[src/rtl/arith_pkg.sv]
// arith_pkg: shared types and constants for the arithmetic unit (multiplier/divider).
package arith_pkg;
  typedef enum logic [1:0] {IDLE, BUSY, DONE} state_t;
  localparam int DEF_DW = 16;
  localparam int DEF_VW = 8;
  localparam logic [DEF_DW-1:0] DIV0_QUOT = '1;
endpackage

[src/rtl/div_step.sv]
// div_step: one restoring-division step (trial subtract, keep or restore) producing one quotient bit.
module div_step #(
  parameter int VW = 8
) (
  input  logic [VW-1:0] r,
  input  logic          q_in,
  input  logic [VW-1:0] d,
  output logic [VW-1:0] r_next,
  output logic          q_bit
);
  logic [VW:0] t;
  assign t      = {r, q_in} - {1'b0, d};
  assign q_bit  = ~t[VW];
  assign r_next = t[VW] ? {r[VW-2:0], q_in} : t[VW-1:0];
endmodule

[src/rtl/seq_divider16by8.sv]
// seq_divider16by8: iterative restoring divider, DW-bit dividend by VW-bit divisor, one quotient bit per clock.
// Define DIV_ZERO_DETECT_EN to finish divide-by-zero in one edge and flag it on div_zero.
module seq_divider16by8
  import arith_pkg::*;
#(
  parameter int DW = DEF_DW,
  parameter int VW = DEF_VW,
  parameter int CW = 5
) (
  input  logic          clk,
  input  logic          rst_n,
  input  logic          in_valid,
  output logic          in_ready,
  input  logic [DW-1:0] dividend,
  input  logic [VW-1:0] divisor,
  output logic          out_valid,
  input  logic          out_ready,
  output logic [DW-1:0] quotient,
  output logic [VW-1:0] remainder,
  output logic          busy
`ifdef DIV_ZERO_DETECT_EN
  ,
  output logic          div_zero
`endif
);
  state_t state, state_next;
  logic [DW-1:0] q;
  logic [VW-1:0] d, r, r_next;
  logic [CW-1:0] cnt;
  logic q_bit, div0, accept;
`ifdef DIV_ZERO_DETECT_EN
  assign div0 = divisor == '0;
`else
  assign div0 = 1'b0;
`endif
  assign accept    = state == IDLE && in_valid;
  assign quotient  = q;
  assign remainder = r;
  div_step #(.VW(VW)) u_step (
    .r(r),
    .q_in(q[DW-1]),
    .d(d),
    .r_next(r_next),
    .q_bit(q_bit)
  );
  always_ff @(posedge clk)
    if (!rst_n) state <= IDLE;
    else state <= state_next;
  always_comb begin
    in_ready   = state == IDLE;
    busy       = state == BUSY;
    out_valid  = state == DONE;
    state_next = (state == IDLE) ? (in_valid ? (div0 ? DONE : BUSY) : IDLE)
               : (state == BUSY) ? (cnt == CW'(1) ? DONE : BUSY)
               : (out_ready ? IDLE : DONE);
  end
  // The partial remainder is always below the divisor, so its (VW+1)-th bit is never stored.
  always_ff @(posedge clk)
    if (!rst_n) begin
      q   <= '0;
      d   <= '0;
      r   <= '0;
      cnt <= '0;
    end else if (accept) begin
      q   <= div0 ? '1 : dividend;
      d   <= divisor;
      r   <= div0 ? dividend[VW-1:0] : '0;
      cnt <= CW'(DW);
    end else if (state == BUSY) begin
      r   <= r_next;
      q   <= {q[DW-2:0], q_bit};
      cnt <= cnt - CW'(1);
    end
`ifdef DIV_ZERO_DETECT_EN
  always_ff @(posedge clk)
    if (!rst_n) div_zero <= 1'b0;
    else if (accept) div_zero <= div0;
    else if (state == DONE && out_ready) div_zero <= 1'b0;
`endif
endmodule

[config.mk]
export PLATFORM = ihp-sg13g2
export DESIGN_NAME = seq_divider16by8
export DESIGN_NICKNAME = d
export VERILOG_FILES = /design/src/rtl/arith_pkg.sv /design/src/rtl/div_step.sv /design/src/rtl/seq_divider16by8.sv
export SDC_FILE = /design/constraint.sdc
export NUM_CORES = 1
export LEC_CHECK = 0
export BUFFER_PORTS_ARGS = -buffer_cell sg13g2_buf_4
export CAP_MARGIN = 40
export CORE_MARGIN = 18
export CORE_UTILIZATION = 45
export CTS_CLUSTER_SIZE = 4
export DETAILED_ROUTE_END_ITERATION = 8
export GPL_TIMING_DRIVEN = 1
export PLACE_DENSITY = 0.69
export SYNTH_ARGS = -nofsm -noshare
export SYNTH_HDL_FRONTEND = slang
export SYNTH_SLANG_ARGS = --single-unit
[constraint.sdc]
create_clock -name clk -period 1.7 [get_ports clk]
set_clock_uncertainty 0.1 [all_clocks]
set_input_delay 0.17 -clock clk [delete_from_list [all_inputs] [get_ports clk]]
set_output_delay 0.17 -clock clk [all_outputs]
set_load 0.01 [all_outputs]
# After elaboration in Yosys (flattened, before gate mapping)
# Cells that the tools add are included.
# word_totals
mem_bits_ro,0
ff_bits,39
in_bits,28
word_cells,27
ram_bits,0
memories,0
latch_bits,0
out_inout_bits,27
# op_classes
addsub,2
n_eq_ne,3
n_bitwise,2
muxes,10
n_mul,0
div_mod_pow,0
n_reduce_logical,4
shift,0
order_cmp,0
# op_table
operator,count
16-bit two-way mux,2
5-bit two-way mux,2
9-bit by 8-bit subtractor with 9-bit output,1
2-bit two-way mux,4
8-bit two-way mux,1
"5-bit by 1-bit equality test with 1-bit output, second input constant",1
"5-bit by 1-bit subtractor with 5-bit output, second input constant",1
"2-bit by 1-bit equality test with 1-bit output, second input constant",1
"2-bit equality test, second input constant",1
2-bit logical NOT,1
1-bit inverter,2
2-bit nonzero test,1
2-bit OR reduction,1
1-bit logical AND,1
1-bit two-way mux,1

# Longest topological paths before layout
# Gate-level depths: netlist of run 1.
# logic_depth
ltp_word,4
ltp_mapped,8
mapped_depth_nobuf,7

# Hierarchy
# Synthesis of run 1 repeated with hierarchy kept, for this count alone.
# hier_totals
cells_unflattened,286
area_unflattened_um2,4300.0
# by_module_without_submodules
module,seq_area_each_um2,instances,cells_each,area_each_um2
seq_divider16by8,1910.6,1,207,3474.6
div_step,0.0,1,79,825.4

# Worst setup path before layout of run 1
# No wires, ideal clock.
# synth_path
path_kind,register to register
from,"register r[2], in the netlist remainder[2]"
to,"register r[2], in the netlist remainder[2]"
path_buffers,1
synth_period_minus_slack_ns,1.533
path_stages_with_launch,9
setup_time_ns,0.121
required_time_ns,1.479
path_slack_ns,0.167
arrival_time_ns,1.312
path_cell_list,dfrbpq_1 > nand2b_2 > and3_1 > buf_4 > a221oi_1 > o21ai_1 > xnor2_1 > or3_1 > and4_1
# synth_via
elab_chain_len,2
# synth_lines
element,line_no,rtl
start: declaration,seq_divider16by8.sv:28,"logic [VW-1:0] d, r, r_next;"
start signal: assignment,seq_divider16by8.sv:67,r <= div0 ? dividend[VW-1:0] : '0;
start signal: assignment,seq_divider16by8.sv:70,r <= r_next;
9-bit by 8-bit subtractor with 9-bit output,div_step.sv:12,"assign t = {r, q_in} - {1'b0, d};"
8-bit two-way mux,div_step.sv:14,"assign r_next = t[VW] ? {r[VW-2:0], q_in} : t[VW-1:0];"
# Every way passes these cells.
# A chain may end at the register's enable or synchronous reset.

# Final worst setup path of run 1
# layout_path
from,"register r[2], in the netlist remainder[2]"
to,"register r[0], in the netlist remainder[0]"
# Same word-level chain as after synthesis.

==> results by stage, run 1 <==
GRT:
- The number of antenna violations at the first check in global routing is 0.
- In the global route stage, Metal2 resource usage came out at 18.0%.
- The number of global-route vias before repair is 2256.
- The total global-route track usage is 7.02%.
- The routing layer with the top usage in global route is Metal2.
- For this run, global-route usage on Metal3 was measured as 10.8%.
- The first-pass GRT wire length is 13.6 mm.
- Global routing used 0.218% of the available Metal4 tracks.
- Entering global routing, the biggest net connects 9 pins.
- Global routing finished with a remaining overflow of 0.

Detailed routing:
- In the routed design, unresolved DRC markers number 0.
- The number of iterations in the first detailed-routing pass is 4.
- The via count is 2140.
- The mean number of vias per cell is 5.46.
- The average wire per standard cell is 21.8 um.
- The wire length reported by the detailed router is 8.54 mm.
- The count of nets left with antenna violations once routing finished came out at 0.
- In this run, the number of DRC markers left after iteration 0 of detailed routing was 110.

Critical path:
- The most frequent cell on the critical path is sg13g2_o21ai_1.
- Among all stages on the critical path, the largest delay is contributed by sg13g2_o21ai_1.
- The worst setup path is captured at a register.
- The largest single stage delay on the critical path is 0.27 ns.
- The critical path contains buffers and inverters numbering 2 combined.
- Broken down by cell family, the worst path's largest delay share belongs to compound AO/OA/AOI/OAI gates.
- The classification of the worst setup path is reg2reg.
- STA classifies the critical path startpoint as a register.
- Along the worst path, the maximum fanout reaches 6.
- Traced cell by cell, the critical path runs through inv_2, o21ai_1, a221oi_1, o21ai_1, xnor2_1, buf_2, or3_1, and4_1.
- The required time at the worst-slack endpoint is 1.72 ns.
- The data arrival time of the worst path is 1.60 ns.

Pwr:
- For this design the static power due to leakage is 251 nW.
- The total power draw is 2.16 mW.
- The total power per unit cell area is 396 mW/mm^2.
- The worst IR drop on VDD is 2.97 mV.

Worst hold path:
- The worst min-delay path category is in2reg.

Flow run:
- The number of maximum-capacitance violations is 0.

Logic synthesis:
- The library cell with the largest summed area after synthesis is sg13g2_dfrbpq_1.
- The count of synthesis-stage warnings from yosys is 1.
- The proportion of synthesized chip area in sequential cells is 46.2%.
- The synthesized cell area is 0.00413 mm^2.
- The synthesized flop and latch total is 39.
- Ranked by total cell area, the synthesized netlist is headed by sg13g2_dfrbpq_1 46%, sg13g2_nand2_1 7.9%, sg13g2_a21oi_1 6.8%.
- The count of mapped cells out of synthesis is 275.
- The synthesized netlist devotes 4.21% of its cell area to XOR and XNOR gates.
- The distinct cell type count of the synthesized netlist is 32.
- The average instance in the mapped netlist occupies 15.0 um^2.
- The multiplexer area fraction after synthesis is 1.32%.
- Summing the areas of all compound-gate instances in the mapped netlist gives 18.1% of the synthesized area.
- The synthesized netlist devotes 25.5% of its cell area to simple gates.
- The area fraction of the dominant cell type after synthesis is 46.2%.
- By area, the combinational part of the netlist is dominated by simple AND/OR/NAND/NOR gates.

Timing:
- The final setup violation count is 0.
- In this run the tightest slew margin relative to its limit is 87.6%.
- On the final layout, the worst hold slack is 0.00663 ns.
- The final critical path takes up 92.9% of the cycle.
- The max-fanout violation count came to 0.
- The actual transition at the worst max-transition pin is 0.310 ns.
- The final count of pins violating max slew is 0.
- The number of endpoints with negative hold slack in the final report is 0.
- Based on the critical path, the design can be clocked at up to 0.633 GHz.
- The total negative slack for setup checks is 0 ns.
- The final critical delay including setup and external delays is 1.58 ns.
- Setup repair after global routing left no endpoint under its margin.

Clock network:
- The maximum clock path buffer count is 2.
- The clock slew at the register clock pins of the worst setup and hold paths is 0.05 ns.
- Clock tree synthesis inserted a total of 9 buffers.
- The clock drives 39 sinks.
- The cell sitting at the root of the clock tree is a sg13g2_buf_4.
- The TritonCTS clock tree is built.
- The clock tree synthesis step divided the H-tree into 3 levels.
- For the worst-skew pair, the clock arrives at the later sink with an insertion delay of 0.23 ns.

Floorplan:
- The die width is 132 um.
- The flow inserted 0 tap cells.
- The number of I/O pins is 55.
- Once the floorplan was initialized, standard cells occupied 45.8% of the core.
- The core region is 0.00903 mm^2.
- The floorplan die height is 132 um.
- In this run the core area contains 25 standard-cell rows.
- The floorplan step defined a die boundary enclosing 0.0174 mm^2.

Layout:
- Leaving out fill and tap cells, the most frequent cells in the layout are 63 x sg13g2_buf_4, 45 x sg13g2_nand2_1, 39 x sg13g2_dfrbpq_1, 39 x sg13g2_tiehi, 31 x sg13g2_a21oi_1.
- Counting the fill cells in the layout gives 510.
- The total inserted antenna cells is 0.
- The library cell used most frequently in the layout, excluding fill and tap cells, is sg13g2_buf_4.
- Cells with a size suffix above 1 make up 17.3% of the layout.
- Relative to the synthesized area, the layout overhead comes to 31.8%.
- The post-layout net count is 421.

Placement:
- Input and output buffers added on the ports amount to 54.
- The placed wire-length estimate after detailed placement is 6.82 mm.
- At the end of routability-driven placement, the weighted congestion stood at 0.524.

Run status:
- The run finished with clean final reports.
## kinds of logic after synthesis
logic type,Yosys count
AOI/OAI and AO/OA,75
xor gates and xnor gates,12
buffers and inverters,25
DFF,39
muxes,3
other,1
and+or+nand+nor,120
## per-layer routing
layer	wire length, um	part of all wire [%]	vias to the layer above
Metal3	3750	44	26
Metal5	0	0	-
Metal2	4640	54	932
Metal4	152	1.8	0
Metal1	-	-	1182
## flip-flops by register name, summed over array words and instances (netlist names)
| register | flops |
|---|---|
| cnt | 5 |
| d | 8 |
| quotient | 16 |
| remainder | 8 |
| state | 2 |
## path summary, 6_finish.rpt
| kind | from | to | slack [ns] | depth (start not counted) |
|---|---|---|---|---|
| worst max register to register | remainder[2] | remainder[0] | 0.12 | 8 |
| worst min-delay path | divisor[6] | d[6] | 0.007 | 3 |
| worst min register to register | quotient[8] | quotient[8] | 0.21 | 2 |
| worst max-delay path | remainder[2] | remainder[0] | 0.12 | 8 |
## worst min-delay path, delay by kind of cell
kind            cells  cell delay [ns]
compound gates      1             0.05
buf+inv             1             0.06
simple gates        1             0.03
## cells in the mapped netlist
cell type	instances
sg13g2_a21o_1	3
sg13g2_a21oi_1	31
sg13g2_a221oi_1	4
sg13g2_a22oi_1	20
sg13g2_and2_1	7
sg13g2_and2_2	1
sg13g2_and3_1	3
sg13g2_and4_1	2
sg13g2_buf_1	11
sg13g2_buf_2	2
sg13g2_buf_4	2
sg13g2_dfrbpq_1	39
sg13g2_inv_1	9
sg13g2_inv_2	1
sg13g2_mux2_1	3
sg13g2_nand2_1	45
sg13g2_nand2b_1	14
sg13g2_nand2b_2	1
sg13g2_nand3_1	3
sg13g2_nand3b_1	3
sg13g2_nand4_1	6
sg13g2_nor2_1	15
sg13g2_nor2b_1	8
sg13g2_nor2b_2	1
sg13g2_nor3_1	3
sg13g2_nor4_1	3
sg13g2_o21ai_1	17
sg13g2_or2_1	1
sg13g2_or3_1	4
sg13g2_tiehi	1
sg13g2_xnor2_1	8
sg13g2_xor2_1	4
## area by class of cell
type	instances	area, um^2	area share, %
clock inverter	1	5.44	0.0999
sequential	39	1910	35.1
timing repair buffer	84	1030	18.9
multi-input combinational	210	2030	37.3
inverter	10	56.2	1.03
tie	39	283	5.19
clock buffer	9	131	2.40
## report_power, final
part / internal, mW / total (mW) / switching (mW)
clock network: 0.196 / 0.406 / 0.210
logic: 0.192 / 0.395 / 0.203
registers: 1.32 / 1.36 / 0.0367
total: 1.71 / 2.16 / 0.450
## metrics by stage
step / instances / area (um^2) / util (%) / setup WS [ns]
2_1_floorplan: 313 / 4410 / - / 0.167
3_3_place_gp: 378 / 5250 / 58.2 / 0.150
3_5_place_dp: 378 / 5250 / 58.2 / 0.0749
4_1_cts: 388 / 5390 / 59.7 / 0.0548
5_1_grt: 392 / 5450 / 60.4 / 0.0109
6_report: 392 / 5450 / 60.4 / 0.120
## what timing repair did
item                       in CTS  in global routing
setup endpoints to repair       0                  3
gates resized for setup         0                  1
hold buffers                    0                  3
setup buffers                   0                  1
hold endpoints to repair        0                  5
Note: power is estimated with default switching activity, not from simulation.
==> run 2: changes to the inputs <==
--- a/config.mk
+++ b/config.mk
@@ -13,6 +13,7 @@
 export DETAILED_ROUTE_END_ITERATION = 8
 export GPL_TIMING_DRIVEN = 1
 export PLACE_DENSITY = 0.69
+export SETUP_SLACK_MARGIN = 0.15
 export SYNTH_ARGS = -nofsm -noshare
 export SYNTH_HDL_FRONTEND = slang
 export SYNTH_SLANG_ARGS = --single-unit
==> constraint.sdc (replaced) <==
create_clock -name clk -period 1.75 [get_ports clk]
set_clock_uncertainty 0.1 [all_clocks]
set_input_delay 0.175 -clock clk [delete_from_list [all_inputs] [get_ports clk]]
set_output_delay 0.175 -clock clk [all_outputs]
set_load 0.01 [all_outputs]
==> run 2 against run 1 <==
  * Global-route usage decreased by 0.22 points
  * Largest cell class unchanged
  * Via count rose by 4.5%
  * Flip-flop and latch count stayed put
  * Final cell count up 1.5%
  * Routed wire length fell by 1.2%
==> results by stage, run 2 (same netlist as run 1, synthesis figures left out) <==
Timing:
- Static timing analysis puts the maximum clock frequency at 0.660 GHz.
- The worst path in the final design needs a cycle of 1.52 ns, including I/O delays and setup.
- Setup slack on the critical path of the routed design comes to 0.234 ns.
- Setup repair after global routing left no endpoint under its margin.
- The share of the clock period used by the worst path is 86.6%.
- The actual transition at the worst max-transition pin is 0.256 ns.
- The number of endpoints with negative hold slack in the final report is 0.
- The headroom to the max-slew limit is 89.8%.
- The max-fanout violation count is 0.
- The final setup violation count is 0.
- The final count of pins violating max slew is 0.
- Summed over all failing endpoints, the final setup total negative slack is 0 ns.

Floorplan:
- The core region is 0.00903 mm^2.
- The tap cell count is 0.
- For this design the top-level I/O count stands at 55.
- The standard-cell row count is 25.
- The starting density of the core is 45.8%.
- The die width is 132 um.
- The die is 132 um tall.
- The area of the die is 0.0174 mm^2.

GRT:
- The maximum number of pins on one net before global-route repair is 9.
- The first global-routing pass estimated 13.4 mm of wire.
- For this run the aggregate overflow at the end of global routing stands at 0.
- The number of antenna violations at the first check in global routing is 0.
- The number of global-route vias before repair is 2228.
- The total global-route track usage is 6.81%.

Layout:
- Measured on the finished design, the core utilization comes to 61.0%.
- The library cells used most frequently in the layout, excluding fill and tap cells, are 63 x sg13g2_buf_4, 45 x sg13g2_nand2_1, 39 x sg13g2_tiehi.
- The register with the most flip-flops in the layout has 16 of them.
- The number of antenna diodes in the final layout is 0.
- The final instance area is 0.00550 mm^2.
- The net count of the finished layout is 427.
- The most frequent standard cell in the layout excluding fill and tap cells is sg13g2_buf_4.
- Of the cells placed in the final design, the portion with a size suffix greater than 1 is 19.1%.
- The relative area change from synthesis to final layout is 33.2%.

Worst hold path:
- The source of the worst hold timing path is rst_n.
- The worst min-delay path category is in2reg.
- The number of cells on the worst hold path is 2.
- The end of the worst hold path is quotient[0].

Detailed routing:
- Wires add up to 8.43 mm.
- The mean number of vias per cell is 5.62.
- The routed layout has 2236 vias.
- The initial detailed-routing violation count is 142.
- In this run the remaining antenna-violating nets after routing total 0.
- The number of iterations in the first detailed-routing pass is 4.
- For this block, wires on Metal2 add up to 4.52 mm.
- The Metal3 wire length is 3.67 mm.
- After detailed routing, the number of remaining DRC violations is 0.
- In the detailed route, the total length drawn on Metal4 is 235 um.
- The highest metal layer with signal wires is Metal4.
- The average wire per standard cell is 21.2 um.

Critical path:
- STA classifies the critical path startpoint as a register.
- Counting cells, the worst reg-to-reg path comes to 8.
- STA puts the critical path data required time at 1.75 ns.
- The endpoint kind of the worst setup timing path is a register.
- Across all register-to-register paths, the minimum setup slack is 0.23 ns.
- The count of buffer and inverter cells on the critical path is 1.
- The launch instance of the worst register-to-register path is quotient[15].
- Traced cell by cell, the critical path runs through nand3b_1, and3_2, a221oi_1, o21ai_1, xnor2_1, buf_1, nor4_2, nand3b_1.
- The critical path is of the reg2reg type.
- The data arrival time of the worst path is 1.52 ns.
- Among the stages of the critical path, the cell type that occurs most often is sg13g2_nand3b_1.
- The largest single stage delay on the critical path is 0.20 ns.
- In this run the critical register-to-register path is captured at remainder[5].
- On the critical path the largest part of the delay comes from simple AND/OR/NAND/NOR gates.
- The slowest stage of the critical path belongs to the cell sg13g2_dfrbpq_2.
- The maximum fanout along the worst path is 4.

Flow run:
- Max-cap violations in this run came to 0.

Pwr:
- The design draws 2.11 mW.
- The static leakage is 248 nW.
- The worst IR drop on VDD is 2.85 mV.
- Power spread over the standard cell area amounts to 383 mW/mm^2.

Placement:
- OpenSTA, run right after detailed placement, puts the worst setup slack at 0.133 ns.
- Input and output buffers added on the ports amount to 54.
- The global placer's final weighted congestion is 0.525.
- The post-placement cell area is 0.00523 mm^2.
- The wire-length estimate of the detail-placed layout is 6.59 mm.

Clock network:
- Counting every sink on the clock net gives 39.
- The tree is rooted in a sg13g2_buf_4.
- The clock passes through at most 2 buffers.
- TritonCTS built the clock tree.
- The H-tree depth reported by CTS is 3.
- The clock slew at the register clock pins of the worst setup and hold paths is 0.05 ns.
- The number of buffers added by the clock tree synthesis step is 9.
- The latest clock arrival within the worst-skew pair is 0.23 ns.

Run status:
- The run finished with clean final reports.
run 2: routing by layer:
metal / up-vias / global-route usage, %
Metal1: 1195 / -
Metal5: - / 0
Metal3: 54 / 10.7
Metal4: 0 / 0
Metal2: 987 / 17.4
run 2: worst reg2reg max path, delay by kind of cell (launching register included):
family | cells | stage delay [ns]
and+or+nand+nor | 4 | 0.55
AOI/OAI and AO/OA | 2 | 0.30
buffers and inverters | 1 | 0.11
DFF | 1 | 0.20
xor gates and xnor gates | 1 | 0.12
run 2: worst max path at each step:
stage	start	to	slack, ns	cells after the start
3_3_place_gp	d[1]	remainder[2]	0.20	8
6_report	quotient[15]	remainder[5]	0.23	8
5_1_grt	quotient[15]	remainder[5]	0.12	8
4_1_cts	d[1]	remainder[5]	0.17	8
3_5_place_dp	d[1]	remainder[2]	0.13	8
2_1_floorplan	remainder[2]	remainder[2]	0.22	8
run 2: what timing repair did:
action / 4_1_cts / 5_1_grt
cloned: 0 / 0
setup buffers: 0 / 11
hold buffers: 0 / 2
resized for setup: 2 / 5
setup endpoints to repair: 4 / 8
endpoints found under the hold margin: 0 / 2
pin swaps: 1 / 8
run 2: report_power, final:
group,switching (mW),internal (mW)
registers,0.0368,1.28
logic,0.200,0.192
clock network,0.206,0.190
total,0.442,1.66
run 2: stage by stage:
step / hold slack [ns] / std cells
global route: 0.000489 / 398
floorplan: 0.160 / 313
CTS: 0.00750 / 385
finish: 0.0193 / 398
detailed placement: 0.207 / 375
global placement: 0.204 / 375
run 2: final cells by class:
class                           instances  area [um^2]
Sequential cell                        39         1920
Tie cell                               39          283
Multi-Input combinational cell        210         2040
Timing Repair Buffer                   90         1070
Clock buffer                            9          131
Inverter                               10         56.2
Clock inverter                          1         5.44
Fill cell                             506         3520
==> run 3: changes to the inputs <==
--- a/config.mk
+++ b/config.mk
@@ -8,11 +8,11 @@
 export BUFFER_PORTS_ARGS = -buffer_cell sg13g2_buf_4
 export CAP_MARGIN = 40
 export CORE_MARGIN = 18
-export CORE_UTILIZATION = 45
+export CORE_UTILIZATION = 48
 export CTS_CLUSTER_SIZE = 4
 export DETAILED_ROUTE_END_ITERATION = 8
 export GPL_TIMING_DRIVEN = 1
-export PLACE_DENSITY = 0.69
+export PLACE_DENSITY = 0.72
 export SETUP_SLACK_MARGIN = 0.15
 export SYNTH_ARGS = -nofsm -noshare
 export SYNTH_HDL_FRONTEND = slang
==> run 3 against run 2 <==
  * Via count increased by 1.6%
  * Critical path depth increased by 1
  * Clock-buffer cell count unchanged
  * Global-route usage increased by 0.87 points
  * First-iteration DRC count decreased by 5.6%
  * Hold slack improved by 0.015 ns
  * Sequential power about the same
  * Routed wire length increased by 6.4%
  * Maximum frequency decreased by 3.9%
  * Highest routed layer unchanged
==> results by stage, run 3 (same netlist as run 1, synthesis figures left out) <==
Run status:
- The flow ran to the end, and the final reports show no timing, DRC or antenna violations.

Pwr:
- The static leakage is 209 nW.
- The design draws 2.13 mW.
- Combinational cells account for 19.3% of the total power.
- The analysis attributes to net switching a power of 0.451 mW.
- The internal portion of total power is 1.67 mW.
- Of the total power, registers draw 62.1%.
- The share of power burned in the clock network is 18.6%.
- Net switching is 21.2% of the power.
- The total power per unit cell area is 383 mW/mm^2.
- The worst IR drop on VDD is 6.64 mV.

Detailed routing:
- The remaining antenna violation count after routing is 0.
- The initial detailed-routing violation count is 134.
- The DRC violation count after routing is 0.
- Wires add up to 8.97 mm.
- The number of iterations in the first detailed-routing pass is 4.
- Summing over every cut layer, the via total after detailed routing is 2272.
- After detailed routing, the average wire length per cell comes to 22.3 um.
- Using the TritonRoute via totals, the vias-per-cell ratio works out to 5.65.

Timing:
- At the pin with the least slew margin, the transition time is 0.296 ns.
- The total negative slack for setup checks is 0 ns.
- The max-fanout violation count was 0.
- The final setup violation count is 0.
- After layout, the minimum clock period comes to 1.58 ns.
- Setup slack on the critical path of the routed design comes to 0.172 ns.
- The final count of pins violating max slew is 0.
- Setup repair after global routing could not meet its margin everywhere.
- The number of endpoints with negative hold slack in the final report was 0.
- The headroom to the max-slew limit is 88.2%.
- Final hold analysis gives a worst-case slack of 0.0341 ns.
- After layout, the worst path uses 90.2% of the clock period.
- Timing would allow up to 0.634 GHz.

Critical path:
- Grouping stages by cell kind, the critical path spends the most delay in simple AND/OR/NAND/NOR gates.
- The launch point of the worst path is remainder[1].
- Counting stages on the worst path, the most repeated cell is sg13g2_buf_1.
- The cell with the biggest individual delay on the critical path is sg13g2_dfrbpq_1.
- The data arrival time of the worst path is 1.58 ns.
- In this run the worst path has a maximum fanout of 7.
- The worst setup path is launched from a register.
- The required time at the worst-slack endpoint is 1.75 ns.
- The biggest cell delay along the critical path is 0.24 ns.
- In this run the critical register-to-register path is launched from remainder[1].
- Together, buffers and inverters on the worst path number 2.
- STA classifies the critical path endpoint as a register.
- Traced cell by cell, the critical path runs through nand2b_1, and3_2, buf_1, a221oi_1, buf_1, o21ai_1, nand4_1, xnor2_1, a21oi_1.
- The critical path in this run is classified as reg2reg.

Layout:
- The post-layout net count is 431.
- The register with the most flip-flops in the layout has 16 of them.
- The library cell used most frequently in the layout, excluding fill and tap cells, is sg13g2_buf_4.
- The total inserted antenna cells is 0.
- For this run, the number of standard cells in the final layout without fillers is 402.
- The final cell utilization of the core is 66.4%.
- The ratio of cells with drive above 1 in the final layout is 18.9%.
- Leaving out fill and tap cells, the most frequent cells in the layout are 63 x sg13g2_buf_4, 45 x sg13g2_nand2_1, 39 x sg13g2_tiehi.
- The final instance area is 0.00555 mm^2.
- Relative to the synthesized area, the layout overhead comes to 34.3%.

Placement:
- The worst slack at placement is 0.0439 ns.
- The HPWL after detailed placement is 6.86 mm.
- The global placer's final weighted congestion is 0.528.
- The post-placement cell area is 0.00525 mm^2.
- During placement, the flow inserted port buffers numbering 54.
- Counting tap cells, the placed design contains a total of 377 instances.

GRT:
- The routing layer with the top usage in global route is Metal2.
- The number of global-route vias before repair is 2247.
- The total global-route track usage is 7.67%.
- The first global-routing pass estimated 13.8 mm of wire.
- Global routing used 11.7% of the available Metal3 tracks.
- The Metal2 capacity usage during global routing is 19.9%.
- The total overflow left after global routing is 0.
- Entering global routing, the biggest net connects 9 pins.
- The number of antenna violations at the first check in global routing is 0.
- Global routing used 0% of the available Metal4 tracks.

Clock network:
- The H-tree depth reported by CTS is 3.
- Counting the buffers created by CTS gives 9.
- The clock sink total is 39.
- The latest clock arrival within the worst-skew pair is 0.22 ns.
- TritonCTS built the clock tree.
- Clock-pin slew was measured on the worst setup and hold paths at 0.04 ns.
- The maximum clock path buffer count is 2.
- The cell sitting at the root of the clock tree is a sg13g2_buf_4.

Worst hold path:
- The tightest min-delay check is of the in2reg type.
- The worst hold path begins at divisor[5].

Floorplan:
- In this run the standard cell core region covers 0.00836 mm^2.
- The starting density of the core is 49.4%.
- The number of I/O pins is 55.
- The floorplan die height is 129 um.
- The flow inserted 0 tap cells.
- In this run the horizontal extent of the chip is 129 um.
- The floorplan step defined a die boundary enclosing 0.0166 mm^2.
- Row generation in the floorplan step produced 24 rows.

Flow run:
- The number of maximum-capacitance violations is 0.
-- run 3: cell types whose count changed in the layout (fill, tap and decap cells not counted), sizes merged --
cell / delta
buf: +2
dlygate4sd3: +2
-- run 3: routing by layer --
metal / vias up / share of wire (%) / wire, um
Metal2: 995 / 52 / 4670
Metal3: 74 / 42 / 3770
Metal5: - / 0 / 0
Metal1: 1203 / - / -
Metal4: 0 / 5.9 / 526
-- run 3: worst min-delay path: stages --
cell	delay, ns
sg13g2_buf_4	0.06
sg13g2_nand2_1	0.04
sg13g2_a21oi_1	0.05
-- run 3: path summary, 6_finish.rpt --
path                        to  slack [ns]  cells after the start
setup / recovery  remainder[3]        0.17                      9
hold / removal            d[5]        0.03                      3
setup reg to reg  remainder[3]        0.17                      9
hold reg to reg   quotient[14]        0.22                      2
-- run 3: final cells by class --
class	instances	area (um^2)
fill	423	2810
multi-input combinational	210	2040
inverter	10	58.1
timing repair buffer	94	1110
clock inverter	1	5.44
clock buffer	9	131
sequential	39	1920
tie	39	283
-- run 3: power groups by stage --
stage	registers, mW	clock network, mW	logic [mW]
after floorplan	1.33	0	0.225
after global placement	1.33	0	0.370
after detailed placement	1.33	0	0.376
after CTS	1.32	0.409	0.387
after global routing	1.33	0.444	0.456
final	1.32	0.395	0.411
-- run 3: timing repair --
action,CTS,global route
setup endpoints to repair,4,10
setup buffers,3,8
pin swaps,2,8
resized for setup,1,7
endpoints found under the hold margin,0,5
hold buffers,0,4
